**src/rtl/clip_scheduler.sv**
```systemverilog
// clip_scheduler: round-robin sharing of one clip stage (>>SHIFT, clamp 0..255) among NUM_REQ lanes for one frame.
// Optional clamp statistics (stat_clear/stat_neg_cnt/stat_sat_cnt) are built when CLIP_STATS_EN is defined.
module clip_scheduler #(
  parameter int NUM_REQ = 4,
  parameter int IN_W    = 20,
  parameter int SHIFT   = 7,
  parameter int CNT_W   = 20,
  localparam int SRC_W  = (NUM_REQ > 1) ? $clog2(NUM_REQ) : 1
) (
  input  logic                    clk,
  input  logic                    rst,
  input  logic                    start,
  input  logic [CNT_W-1:0]        frame_pixels,
  output logic                    busy,
  output logic                    done,
  input  logic [NUM_REQ-1:0]      req_valid,
  input  logic [NUM_REQ*IN_W-1:0] req_data,
  output logic [NUM_REQ-1:0]      req_ready,
  output logic                    out_valid,
  input  logic                    out_ready,
  output logic [7:0]              out_pixel,
  output logic [SRC_W-1:0]        out_src,
  output logic                    out_last
`ifdef CLIP_STATS_EN
  ,
  input  logic                    stat_clear,
  output logic [15:0]             stat_neg_cnt,
  output logic [15:0]             stat_sat_cnt
`endif
);

  typedef enum logic [1:0] {
    ST_IDLE  = 2'd0,
    ST_RUN   = 2'd1,
    ST_DRAIN = 2'd2
  } state_t;

  state_t             state_r;
  state_t             state_next_s;
  logic [CNT_W-1:0]   remaining_r;
  logic [SRC_W-1:0]   rr_ptr_r;
  logic [SRC_W-1:0]   ptr_next_s;
  logic               grant_found_s;
  logic [SRC_W-1:0]   grant_idx_s;
  logic [IN_W-1:0]    grant_data_s;
  logic [SRC_W:0]     cand_s;
  logic [SRC_W-1:0]   cand_idx_s;
  logic               can_load_s;
  logic               accept_s;
  logic               out_hs_s;
  logic               zero_start_s;
  logic               frame_start_s;
  logic               frame_end_s;
  logic [NUM_REQ-1:0] req_ready_s;
  logic               busy_r;
  logic               done_r;
  logic               out_valid_r;
  logic [7:0]         out_pixel_r;
  logic [SRC_W-1:0]   out_src_r;
  logic               out_last_r;

  // Negative inputs clamp to 0; anything whose shifted value exceeds 255 saturates.
  function automatic logic [7:0] clip_pixel(input logic [IN_W-1:0] x);
    logic [IN_W-1:0] s;
    s = x >> SHIFT;
    if (x[IN_W-1]) begin
      clip_pixel = 8'd0;
    end else if (s > IN_W'(255)) begin
      clip_pixel = 8'hFF;
    end else begin
      clip_pixel = s[7:0];
    end
  endfunction

`ifdef CLIP_STATS_EN
  function automatic logic clip_is_neg(input logic [IN_W-1:0] x);
    clip_is_neg = x[IN_W-1];
  endfunction

  function automatic logic clip_is_sat(input logic [IN_W-1:0] x);
    clip_is_sat = !x[IN_W-1] && ((x >> SHIFT) > IN_W'(255));
  endfunction
`endif

  // Round-robin search for the first valid lane at or after the pointer, plus the winner's data.
  always_comb begin
    grant_found_s = 1'b0;
    grant_idx_s   = {SRC_W{1'b0}};
    cand_s        = {(SRC_W+1){1'b0}};
    cand_idx_s    = {SRC_W{1'b0}};
    grant_data_s  = {IN_W{1'b0}};
    for (int k = 0; k < NUM_REQ; k++) begin
      cand_s = {1'b0, rr_ptr_r} + (SRC_W+1)'(k);
      if (cand_s >= (SRC_W+1)'(NUM_REQ)) begin
        cand_s = cand_s - (SRC_W+1)'(NUM_REQ);
      end else begin
        cand_s = cand_s;
      end
      cand_idx_s = cand_s[SRC_W-1:0];
      if (!grant_found_s && req_valid[cand_idx_s]) begin
        grant_found_s = 1'b1;
        grant_idx_s   = cand_idx_s;
      end else begin
        grant_found_s = grant_found_s;
      end
    end
    for (int i = 0; i < NUM_REQ; i++) begin
      if (grant_idx_s == SRC_W'(i)) begin
        grant_data_s = req_data[i*IN_W +: IN_W];
      end else begin
        grant_data_s = grant_data_s;
      end
    end
    if (grant_idx_s == SRC_W'(NUM_REQ - 1)) begin
      ptr_next_s = {SRC_W{1'b0}};
    end else begin
      ptr_next_s = grant_idx_s + SRC_W'(1);
    end
  end

  // FSM state register.
  always_ff @(posedge clk) begin
    if (rst) begin
      state_r <= ST_IDLE;
    end else begin
      state_r <= state_next_s;
    end
  end

  // FSM next-state logic.
  always_comb begin
    state_next_s = state_r;
    case (state_r)
      ST_IDLE: begin
        if (frame_start_s) begin
          state_next_s = ST_RUN;
        end else begin
          state_next_s = ST_IDLE;
        end
      end
      ST_RUN: begin
        if (accept_s && (remaining_r == CNT_W'(1))) begin
          state_next_s = ST_DRAIN;
        end else begin
          state_next_s = ST_RUN;
        end
      end
      ST_DRAIN: begin
        if (frame_end_s) begin
          state_next_s = ST_IDLE;
        end else begin
          state_next_s = ST_DRAIN;
        end
      end
      default: state_next_s = ST_IDLE;
    endcase
  end

  // FSM output logic: the grant only fires when the output register is free or emptying this cycle.
  always_comb begin
    can_load_s    = !out_valid_r || out_ready;
    out_hs_s      = out_valid_r && out_ready;
    zero_start_s  = (state_r == ST_IDLE) && start && (frame_pixels == {CNT_W{1'b0}});
    frame_start_s = (state_r == ST_IDLE) && start && (frame_pixels != {CNT_W{1'b0}});
    frame_end_s   = (state_r == ST_DRAIN) && out_hs_s && out_last_r;
    req_ready_s   = {NUM_REQ{1'b0}};
    if ((state_r == ST_RUN) && grant_found_s && can_load_s) begin
      accept_s                 = 1'b1;
      req_ready_s[grant_idx_s] = 1'b1;
    end else begin
      accept_s = 1'b0;
    end
  end

  // Output pixel register, frame counter, round-robin pointer and status flags.
  always_ff @(posedge clk) begin
    if (rst) begin
      remaining_r <= {CNT_W{1'b0}};
      rr_ptr_r    <= {SRC_W{1'b0}};
      out_valid_r <= 1'b0;
      out_pixel_r <= 8'd0;
      out_src_r   <= {SRC_W{1'b0}};
      out_last_r  <= 1'b0;
      busy_r      <= 1'b0;
      done_r      <= 1'b0;
    end else begin
      if (accept_s) begin
        out_pixel_r <= clip_pixel(grant_data_s);
        out_src_r   <= grant_idx_s;
        out_last_r  <= (remaining_r == CNT_W'(1));
        out_valid_r <= 1'b1;
        rr_ptr_r    <= ptr_next_s;
        remaining_r <= remaining_r - CNT_W'(1);
      end else if (frame_start_s) begin
        remaining_r <= frame_pixels;
      end else if (out_hs_s) begin
        out_valid_r <= 1'b0;
      end else begin
        out_valid_r <= out_valid_r;
      end
      busy_r <= (state_next_s != ST_IDLE);
      done_r <= zero_start_s || frame_end_s;
    end
  end

`ifdef CLIP_STATS_EN
  logic [15:0] stat_neg_r;
  logic [15:0] stat_sat_r;

  // Saturating clamp counters; they survive across frames and are zeroed only by reset or stat_clear.
  always_ff @(posedge clk) begin
    if (rst || stat_clear) begin
      stat_neg_r <= 16'd0;
      stat_sat_r <= 16'd0;
    end else begin
      if (accept_s && clip_is_neg(grant_data_s) && (stat_neg_r != 16'hFFFF)) begin
        stat_neg_r <= stat_neg_r + 16'd1;
      end else begin
        stat_neg_r <= stat_neg_r;
      end
      if (accept_s && clip_is_sat(grant_data_s) && (stat_sat_r != 16'hFFFF)) begin
        stat_sat_r <= stat_sat_r + 16'd1;
      end else begin
        stat_sat_r <= stat_sat_r;
      end
    end
  end

  assign stat_neg_cnt = stat_neg_r;
  assign stat_sat_cnt = stat_sat_r;
`endif

  assign busy      = busy_r;
  assign done      = done_r;
  assign req_ready = req_ready_s;
  assign out_valid = out_valid_r;
  assign out_pixel = out_pixel_r;
  assign out_src   = out_src_r;
  assign out_last  = out_last_r;

endmodule

```
**config.mk**
```make
export PLATFORM = asap7
export DESIGN_NAME = clip_scheduler
export DESIGN_NICKNAME = d
export VERILOG_FILES = /design/src/rtl/clip_scheduler.sv
export SDC_FILE = /design/constraint.sdc
export NUM_CORES = 1
export LEC_CHECK = 0
export BUFFER_PORTS_ARGS = -buffer_cell BUFx2_ASAP7_75t_R
export CORE_MARGIN = 1
export CORE_UTILIZATION = 45
export CORNER = TC
export CTS_CLUSTER_DIAMETER = 5
export DETAILED_ROUTE_END_ITERATION = 10
export PLACE_DENSITY = 0.84
export SLEW_MARGIN = 0
export SYNTH_ARGS = -nofsm -noshare
export SYNTH_HDL_FRONTEND = slang
export SYNTH_SLANG_ARGS = --single-unit
```
**constraint.sdc**
```tcl
# times in ps, capacitances in fF
create_clock -name clk -period 330 [get_ports clk]
set_input_delay 33 -clock clk [delete_from_list [all_inputs] [get_ports clk]]
set_output_delay 33 -clock clk [all_outputs]
set_load 2 [all_outputs]
```
==> results of run 1 <==
sequential cells by signal, indices dropped and copies added, names as in the netlist:
| register | count |
|---|---|
| remaining_r | 20 |
| out_pixel | 8 |
| out_src | 2 |
| rr_ptr_r | 2 |
| state_r | 2 |
| busy | 1 |
| done | 1 |
| out_last | 1 |
| out_valid | 1 |
how the worst max path moves through the flow:
| stage | from | end | slack, ps |
|---|---|---|---|
| 2_1_floorplan | remaining_r[0]$_SDFFE_PP0P_ | remaining_r[19]$_SDFFE_PP0P_ | 5 |
| 3_3_place_gp | remaining_r[3]$_SDFFE_PP0P_ | remaining_r[19]$_SDFFE_PP0P_ | 25 |
| 3_5_place_dp | remaining_r[3]$_SDFFE_PP0P_ | remaining_r[19]$_SDFFE_PP0P_ | 21 |
| 4_1_cts | rr_ptr_r[0]$_SDFFE_PP0P_ | req_ready[3] | 4 |
| 5_1_grt | rr_ptr_r[1]$_SDFFE_PP0P_ | req_ready[3] | 1 |
| 6_report | rr_ptr_r[0]$_SDFFE_PP0P_ | req_ready[3] | 10 |
stage by stage:
stage / setup slack (ps) / hold slack [ps] / instances
CTS: 4.49 / 0.840 / 496
floorplan: 5.23 / 42.0 / 324
global placement: 24.8 / 51.6 / 485
global route: 1.20 / 3.04 / 498
finish: 9.93 / 7.07 / 498
detailed placement: 21.5 / 52.0 / 485
cell type report:
cell class / instances / area, um^2 / area share
multi-input cells: 213 / 22.5 / 0.472
well taps: 66 / 1.92 / 0.0403
repair buffers: 118 / 9.01 / 0.189
flip-flops and latches: 38 / 11.1 / 0.232
clock buffers: 7 / 0.773 / 0.0162
inverters: 56 / 2.45 / 0.0513
cells in the mapped netlist, drive strengths merged:
| cell type | n |
|---|---|
| AND2 | 6 |
| AND3 | 15 |
| AND4 | 7 |
| AND5 | 5 |
| AO21 | 15 |
| AO22 | 1 |
| AO221 | 4 |
| AO32 | 7 |
| AOI21 | 15 |
| AOI211 | 2 |
| BUF | 17 |
| DFFHQN | 38 |
| INV | 56 |
| NAND2 | 27 |
| NOR2 | 9 |
| OA21 | 29 |
| OA211 | 32 |
| OAI21 | 4 |
| OAI22 | 9 |
| OR2 | 2 |
| OR3 | 13 |
| OR4 | 7 |
| OR5 | 2 |
| XNOR2 | 1 |
| XOR2 | 1 |
worst max-delay path, stage by stage, from the launching register on:
cell and delay (ps):
DFFHQNx1 69, BUFx3 25, AO21x1 20, OAI22x1 23
BUFx10 36, OR3x1 30, INVx1 9, BUFx2 20
routing by layer:
metal	GRT usage	vias to the layer above	wire (um)
M6	0	0	0
M5	0.0491	0	84
M4	0.0253	84	94
M3	0.179	264	431
M2	0.182	1799	309
M7	0	-	0
M1	-	1374	-
cell families (layout without fill, tap and decap cells):
logic type	after synthesis	after routing	synth area share
buf+inv	73	181	0.101
xor+xnor	2	2	0.00861
flops	38	38	0.297
simple gates	93	93	0.233
compound gates	118	118	0.360
power groups by stage:
stage | combinational [W] | sequential, W | clock (W)
after floorplan | 0.000111 | 0.000172 | 0
after global placement | 0.000148 | 0.000172 | 0
after detailed placement | 0.000150 | 0.000172 | 0
after CTS | 0.000153 | 0.000166 | 0.0000856
after global routing | 0.000163 | 0.000167 | 0.0000892
final | 0.000156 | 0.000166 | 0.0000852
what timing repair did:
item | CTS | global route
gates cloned | 0 | 1
pin swaps | 2 | 1
setup endpoints to repair | 2 | 3
endpoints found under the hold margin | 1 | 1
gates resized for setup | 1 | 2
hold buffers | 1 | 1
setup buffers | 3 | 0
==> reports/qor.txt, run 1 <==
Fraction of layout cells with a size suffix above 1 - 0.465
Max Fclk - 3120 MHz
TritonCTS clock tree - done
Slew headroom - 0.527
Internal - 0.000276 W
Sw Ratio - 0.322
Layout fillers - 448
Number of max-cap violations - 0
Core ar. - 80.8 um^2
Drt drc - 0
Switching Power - 0.000131 W
Die X - 11.1 um
Post-synth top area cell - DFFHQNx1
Critical Path End Type - primary output
Register area share after synthesis - 0.297
Vias - 3521
TNS Setup - 0 ps
CP Max Fanout - 17
Via density - 7.07
Worst VDD drop - 2740 uV
Diode count - 0
Share of the synthesized area in the top cell type - 0.297
WS Path Type - flop to primary output
Worst EP required - 297 ps
Initial DRC count - 93
Leakage - 40.6 nW
Sink Count - 38
Clock power share - 0.209
Ranking of synthesized cells by area - DFFHQNx1 30%, OA211x2 10%, OA21x2 7.9%, INVx1 6.6%, NAND2x1 5.9%
Most frequent cells in the layout - 104 x BUFx2, 56 x INVx1, 38 x DFFHQNx1
Rows - 33
Synth cell types - 28
Initial core utilization - 0.461
Period utilization - 0.970
Worst R2R End - remaining_r[19]$_SDFFE_PP0P_
Register share of total power - 0.407
HPWL after detailed placement - 714 um
First-pass GRT wire length - 1440 um
Drt first pass iters - 4
Worst-path clk slew - 36 ps
Routability Congestion - 0.535
IO Pins - 126
Commonest non-fill, non-tap cell in the layout - BUFx2
Hold Crit Class - input port to flop
Status - finished clean
Syn_area_per_cell - 0.115 um^2
Vias in the first global route - 3455
Worst-case reg-to-reg path depth - 6
Worst r2r src - remaining_r[3]$_SDFFE_PP0P_
Final Hold Vio Count - 0
Hold endpoint - remaining_r[13]$_SDFFE_PP0P_
Unrepaired setup endpoints after global routing - false
CTS max path bufs - 2
Design Power - 0.000408 W
Power density over the cells - 8530 nW/um^2
Die H - 11.1 um
Syn Inst Count - 324
IO Port Bufs - 97
Drt wl/cell - 1.85 um
Actual slew at the worst max-slew pin - 151 ps
Post-DRT Antenna Nets - 0
Placed Instance Area - 46.3 um^2
Cell area after synthesis - 37.3 um^2
Critical Path Source Type - flop
CP arrival - 287 ps
Tmin final - 320 ps
Final instance area - 47.8 um^2
Area Overhead vs Synth - 28.2%
GRT Total Usage - 0.0891
Largest net degree at the start of global routing - 35
Clk root buf - BUFx2
Post-Syn Nets - 432
Logic pwr share - 0.384
WHS Path Cells - 2
R2r setup slk - 18 ps
Full die area - 123 um^2
Post-synthesis register bit count - 38
Num CTS Buffers - 5
Total Wirelength - 919 um
Max Clock Skew - 5.00 ps
CTS H-tree depth - 2
Final setup viols - 0
Final Max Tran Viols - 0
Final Util - 0.591
Worst skew pair latency - 54 ps
HP Start - frame_pixels[13]
Yosys Warn Count - 1
Nets - 540
Gr ovfl total - 0
(Power assumes the default switching activity.)
==> run 2, diff against run 1 <==
--- a/config.mk
+++ b/config.mk
@@ -11,7 +11,7 @@
 export CORNER = TC
 export CTS_CLUSTER_DIAMETER = 5
 export DETAILED_ROUTE_END_ITERATION = 10
-export PLACE_DENSITY = 0.84
+export PLACE_DENSITY_LB_ADDON = 0.3
 export SLEW_MARGIN = 0
 export SYNTH_ARGS = -nofsm -noshare
 export SYNTH_HDL_FRONTEND = slang
==> run 2 against run 1 <==
  * Power increased by 1.9%
  * Via count decreased by 0.17%
  * Combinational power rose by 5%
  * First-iteration DRC count decreased by 32%
  * Largest power group unchanged
==> reports/qor.txt, run 2 (same netlist as run 1, synthesis figures left out) <==
Status - finished clean
Tmin final - 321 ps (+1.13 ps)
Vias - 3515 (-0.17%)
Num CTS Buffers - 5 (unchanged)
Worst-case reg-to-reg path depth - 8 (+2)
Clk root buf - BUFx2
Final Hold Vio Count - 0 (unchanged)
Max Clock Skew - 6.41 ps (+1.41 ps)
Hold Crit Class - input port to flop
CP arrival - 288 ps (about the same)
Top reg by flops - remaining_r
Die X - 11.1 um (unchanged)
Power density over the cells - 8510 nW/um^2 (-0.22%)
Diode count - 0 (unchanged)
Max Fclk - 3110 MHz (-0.35%)
Final worst slack - 8.80 ps (-1.13 ps)
Drt wl/cell - 1.84 um (-0.14%)
CP Max Fanout - 13 (-4)
Dpl ws - 20.0 ps (-1.46 ps)
Commonest non-fill, non-tap cell in the layout - BUFx2
HPWL after detailed placement - 713 um (-0.20%)
Total Wirelength - 938 um (+2.1%)
Area Overhead vs Synth - 30.9%
R2r setup slk - 14 ps (-4 ps)
End of the critical path - req_ready[1]
Multi-input logic area - 22.6 um^2 (+0.32%)
Slew headroom - 0.668 (+0.140)
Leakage - 42.0 nW (+3.4%)
Nets - 551 (+2.0%)
Period utilization - 0.973 (+0.00343)
Full die area - 123 um^2 (unchanged)
Actual slew at the worst max-slew pin - 106 ps (-44.9 ps)
Rows - 33 (unchanged)
Worst VDD drop - 2380 uV (-13%)
Drt drc - 0 (unchanged)
Critical Path End Type - primary output
GRT Total Usage - 0.0879 (-0.00128)
Core ar. - 80.8 um^2 (unchanged)
Largest register FFs - 20 (unchanged)
Fraction of layout cells with a size suffix above 1 - 0.481 (+0.0155)
Die H - 11.1 um (unchanged)
Register area - 11.1 um^2 (unchanged)
Via density - 6.91 (-2.3%)
First-pass GRT wire length - 1430 um (-0.97%)
Final non-filler cell total - 509 (+2.2%)
Inst Count DP - 484 (-0.21%)
Post-DRT Antenna Nets - 0 (unchanged)
M2 wire length - 334 um (+8.1%)
Worst skew pair latency - 55 ps (about the same)
WS Path Type - flop to primary output
Most frequent cells in the layout - 104 x BUFx2, 56 x INVx1, 38 x DFFHQNx1
Gr ovfl total - 0 (unchanged)
TritonCTS clock tree - done
Vias in the first global route - 3398 (-1.6%)
Hold WS - 5.29 ps (-1.78 ps)
IO Port Bufs - 97 (unchanged)
Drt first pass iters - 4 (unchanged)
Worst r2r src - remaining_r[2]$_SDFFE_PP0P_
Layout fillers - 465 (+3.8%)
M3 wire len - 428 um (-0.70%)
Worst R2R End - remaining_r[9]$_SDFFE_PP0P_
Worst-path clk slew - 38 ps (+2 ps)
Largest net degree at the start of global routing - 37 (+5.7%)
Routability Congestion - 0.525 (-1.8%)
CTS max path bufs - 2 (unchanged)
Initial core utilization - 0.461 (unchanged)
Top sig layer - M5
Final setup viols - 0 (unchanged)
Crit. Startpoint - state_r[0]$_SDFF_PP0_
WL M4 - 98 um (+4.3%)
Critical Path Source Type - flop
IO Pins - 126 (unchanged)
Worst EP required - 297 ps (about the same)
Final Max Tran Viols - 0 (unchanged)
CTS H-tree depth - 2 (unchanged)
Initial DRC count - 63 (-32%)
Sink Count - 38 (unchanged)
Number of max-cap violations - 0 (unchanged)
## run 2: cell count changes in the layout (fill, tap and decap cells not counted)
cell	delta
BUFx3	+9
AO221x1	-1
AO221x2	+1
AO22x1	-1
AO22x2	+1
BUFx6f	+1
NAND2x1	+1
NAND2x2	-1
OA21x2	+1
## run 2: what timing repair did
action	4_1_cts	5_1_grt
resized for setup	2	2
pin swaps	0	4
endpoints found under the setup margin	3	4
setup buffers	2	12
cloned	0	2
hold buffers	2	0
endpoints found under the hold margin	2	0
## run 2: metrics by stage
stage	area, um^2	total power, W	TNS [ps]	utilization
after floorplan	37.3	0.000283	0	-
after global placement	46.3	0.000320	0	0.573
after detailed placement	46.3	0.000322	0	0.573
after CTS	47.5	0.000405	0	0.587
after global routing	48.8	0.000427	-0.212	0.603
final	48.8	0.000415	0	0.603
## run 2: routing by layer
metal,GRT usage,up-vias
M1,-,1398
M2,0.181,1791
M3,0.178,250
M4,0.0276,76
M5,0.0416,0
M6,0,0
M7,0,-
## run 2: area by class of cell
class                           instances  area share
Timing Repair Buffer                  128       0.204
Inverter                               56      0.0502
Clock buffer                            7      0.0158
Tap cell                               66      0.0395
Multi-Input combinational cell        214       0.463
Sequential cell                        38       0.227
## run 2: worst min path at each step
stage / from / to / slack [ps] / depth (start not counted)
finish: frame_pixels[2] / remaining_r[2]$_SDFFE_PP0P_ / 5 / 2
global route: frame_pixels[2] / remaining_r[2]$_SDFFE_PP0P_ / 3 / 2
CTS: frame_pixels[2] / remaining_r[2]$_SDFFE_PP0P_ / 5 / 2
detailed placement: out_pixel[6]$_SDFFE_PP0P_ / out_pixel[6]$_SDFFE_PP0P_ / 52 / 1
global placement: out_pixel[6]$_SDFFE_PP0P_ / out_pixel[6]$_SDFFE_PP0P_ / 52 / 1
floorplan: frame_pixels[3] / remaining_r[3]$_SDFFE_PP0P_ / 42 / 2
## run 2: report_power, final
part           switching (W)  internal (W)
registers          0.0000117      0.000154
clock network      0.0000447     0.0000408
logic              0.0000761     0.0000876
total               0.000133      0.000283
## run 2: worst max-delay path, stage by stage (launching register included)
cell and delay [ps]:
DFFHQNx1 67, INVx1 18, OA211x2 54, AND2x2 45
AND3x1 26, BUFx2 23
==> run 3, diff against run 2 <==
--- a/config.mk
+++ b/config.mk
@@ -12,6 +12,7 @@
 export CTS_CLUSTER_DIAMETER = 5
 export DETAILED_ROUTE_END_ITERATION = 10
 export PLACE_DENSITY_LB_ADDON = 0.3
+export REMOVE_ABC_BUFFERS = 1
 export SLEW_MARGIN = 0
 export SYNTH_ARGS = -nofsm -noshare
 export SYNTH_HDL_FRONTEND = slang
==> run 3 against run 2 <==
  * Sequential share of layout area rose by 0.71 points
  * Power fell by 7.8%
  * Cell count fell by 2.6%
  * Via count fell by 4.9%
  * Critical path depth rose by 2
  * Clock skew fell by 1.6 ps
  * Utilization fell by 1.8 points
  * Fmax rose by 0.88%
  * Critical path type unchanged
==> reports/qor.txt, run 3 (same netlist as run 1, synthesis figures left out) <==
Switching Power - 0.000127 W (-4.0%)
First-pass GRT wire length - 1410 um (-1.2%)
Register share of total power - 0.435 (+0.035)
Rows - 33 (unchanged)
Slew headroom - 0.529 (-0.138)
Drt wl/cell - 1.75 um (-5.1%)
Initial core utilization - 0.461 (unchanged)
Most used cell, CP - INVx1
Period utilization - 0.965 (-0.00845)
Number of max-cap violations - 0 (unchanged)
Initial DRC count - 83 (+32%)
IO Pins - 126 (unchanged)
Gr ovfl total - 0 (unchanged)
Routability Congestion - 0.563 (+7.2%)
Final non-filler cell total - 496 (-2.6%)
Max Fclk - 3140 MHz (+0.88%)
Max Clock Skew - 4.85 ps (-1.56 ps)
HPWL after detailed placement - 688 um (-3.5%)
Hold Crit Class - input port to flop
Layout fillers - 460 (-1.1%)
Commonest non-fill, non-tap cell in the layout - BUFx2
Worst VDD drop - 2860 uV (+20%)
IO Port Bufs - 97 (unchanged)
Actual slew at the worst max-slew pin - 151 ps (+44.3 ps)
Tmin final - 318 ps (-2.79 ps)
Top reg by flops - remaining_r
Vias in the first global route - 3232 (-4.9%)
Fraction of layout cells with a size suffix above 1 - 0.460 (-0.0203)
Full die area - 123 um^2 (unchanged)
Clock power share - 0.168 (-0.038)
Inst Count DP - 485 (+0.21%)
Largest net degree at the start of global routing - 32 (-14%)
Die X - 11.1 um (unchanged)
Largest register FFs - 20 (unchanged)
CP Max Fanout - 7 (-6)
Logic pwr share - 0.397 (+0.003)
Post-DRT Antenna Nets - 0 (unchanged)
CTS H-tree depth - 2 (unchanged)
Final Max Tran Viols - 0 (unchanged)
Sink Count - 38 (unchanged)
CTS max path bufs - 2 (unchanged)
Num CTS Buffers - 5 (unchanged)
Worst EP required - 297 ps (about the same)
Drt drc - 0 (unchanged)
Die H - 11.1 um (unchanged)
Most frequent cells in the layout - 104 x BUFx2, 56 x INVx1, 38 x DFFHQNx1
Placed Instance Area - 46.3 um^2 (about the same)
CP arrival - 285 ps (-3 ps)
CP cell instances - INVx1 -> OA211x2 -> NAND2x2 -> BUFx3 -> OR3x1 -> INVx1 -> BUFx2
Power density over the cells - 8090 nW/um^2 (-4.9%)
Worst-path clk slew - 32 ps (-6 ps)
Final instance area - 47.3 um^2 (-3.0%)
Vias - 3343 (-4.9%)
WS Path Type - flop to primary output
Internal - 0.000255 W (-9.6%)
Worst skew pair latency - 53 ps (about the same)
Unrepaired setup endpoints after global routing - false
Critical Path Source Type - flop
TritonCTS clock tree - done
Final Hold Vio Count - 0 (unchanged)
Drt first pass iters - 4 (unchanged)
Clk root buf - BUFx2
Crit-path max cell delay - 66 ps (about the same)
Area Overhead vs Synth - 26.9%
Leakage - 39.9 nW (-5.1%)
Diode count - 0 (unchanged)
Final setup viols - 0 (unchanged)
GRT Total Usage - 0.0873 (-0.000559)
Worst path slowest cell - DFFHQNx1
Nets - 538 (-2.4%)
Sw Ratio - 0.332 (+0.0132)
Critical Path End Type - primary output
Via density - 6.74 (-2.4%)
Status - finished clean
Core ar. - 80.8 um^2 (unchanged)
Total Wirelength - 867 um (-7.6%)
-- run 3: cell count changes in the layout (fill, tap and decap cells not counted), sizes merged --
cell / change
BUF: -12
OA21: -1
-- run 3: worst paths after layout --
kind,start,end,slack (ps),depth (start not counted)
setup / recovery,state_r[0]$_SDFF_PP0_,req_ready[3],12,7
hold / removal,frame_pixels[18],remaining_r[18]$_SDFFE_PP0P_,2,3
setup reg to reg,state_r[0]$_SDFF_PP0_,out_last$_SDFFE_PP0P_,15,8
hold reg to reg,out_pixel[2]$_SDFFE_PP0P_,out_pixel[2]$_SDFFE_PP0P_,51,1
-- run 3: area by class of cell --
class / instances / area, um^2 / share of cell area
clock buffers: 7 / 0.510 / 0.0108
inverters: 56 / 2.45 / 0.0518
multi-input cells: 213 / 22.5 / 0.476
flip-flops and latches: 38 / 11.1 / 0.234
well taps: 66 / 1.92 / 0.0407
repair buffers: 116 / 8.79 / 0.186
-- run 3: power by group through the flow --
stage / logic [W] / clock network [W] / registers (W)
3_3_place_gp: 0.000147 / 0 / 0.000172
2_1_floorplan: 0.000105 / 0 / 0.000172
3_5_place_dp: 0.000149 / 0 / 0.000172
4_1_cts: 0.000151 / 0.0000642 / 0.000166
6_report: 0.000152 / 0.0000642 / 0.000166
5_1_grt: 0.000159 / 0.0000688 / 0.000167
-- run 3: per-stage QoR --
step / TNS (ps) / utilization / hold WS [ps] / setup WS (ps) / power, W
after floorplan: -245 / - / 27.7 / -30.7 / 0.000277
after global placement: 0 / 0.573 / 51.9 / 17.6 / 0.000319
after detailed placement: 0 / 0.573 / 52.2 / 15.5 / 0.000321
after CTS: 0 / 0.582 / 1.20 / 0.187 / 0.000381
after global routing: 0 / 0.585 / 0.413 / 0.662 / 0.000395
final: 0 / 0.585 / 1.55 / 11.6 / 0.000383
-- run 3: critical path: cells and delay by family (launching register included) --
kind,cells,cell delay [ps]
flip-flops,1,66
AO/OA/AOI/OAI,1,55
AND/OR/NAND/NOR,2,39
buffers and inverters,4,70
-- run 3: timing repair --
action | CTS | global route
gates resized for setup | 2 | 0
setup endpoints to repair | 4 | 4
pin swaps | 2 | 3
cloned | 0 | 0
setup buffers | 1 | 3
hold buffers | 0 | 0
-- run 3: routing by layer --
| layer | GRT usage | up-vias | share of wire | wire length (um) |
|---|---|---|---|---|
| M7 | 0 | - | 0 | 0 |
| M6 | 0 | 0 | 0 | 0 |
| M5 | 0.0331 | 0 | 0.051 | 44 |
| M4 | 0.0463 | 43 | 0.14 | 125 |
| M3 | 0.166 | 238 | 0.45 | 391 |
| M2 | 0.182 | 1692 | 0.35 | 305 |
| M1 | - | 1370 | - | - |
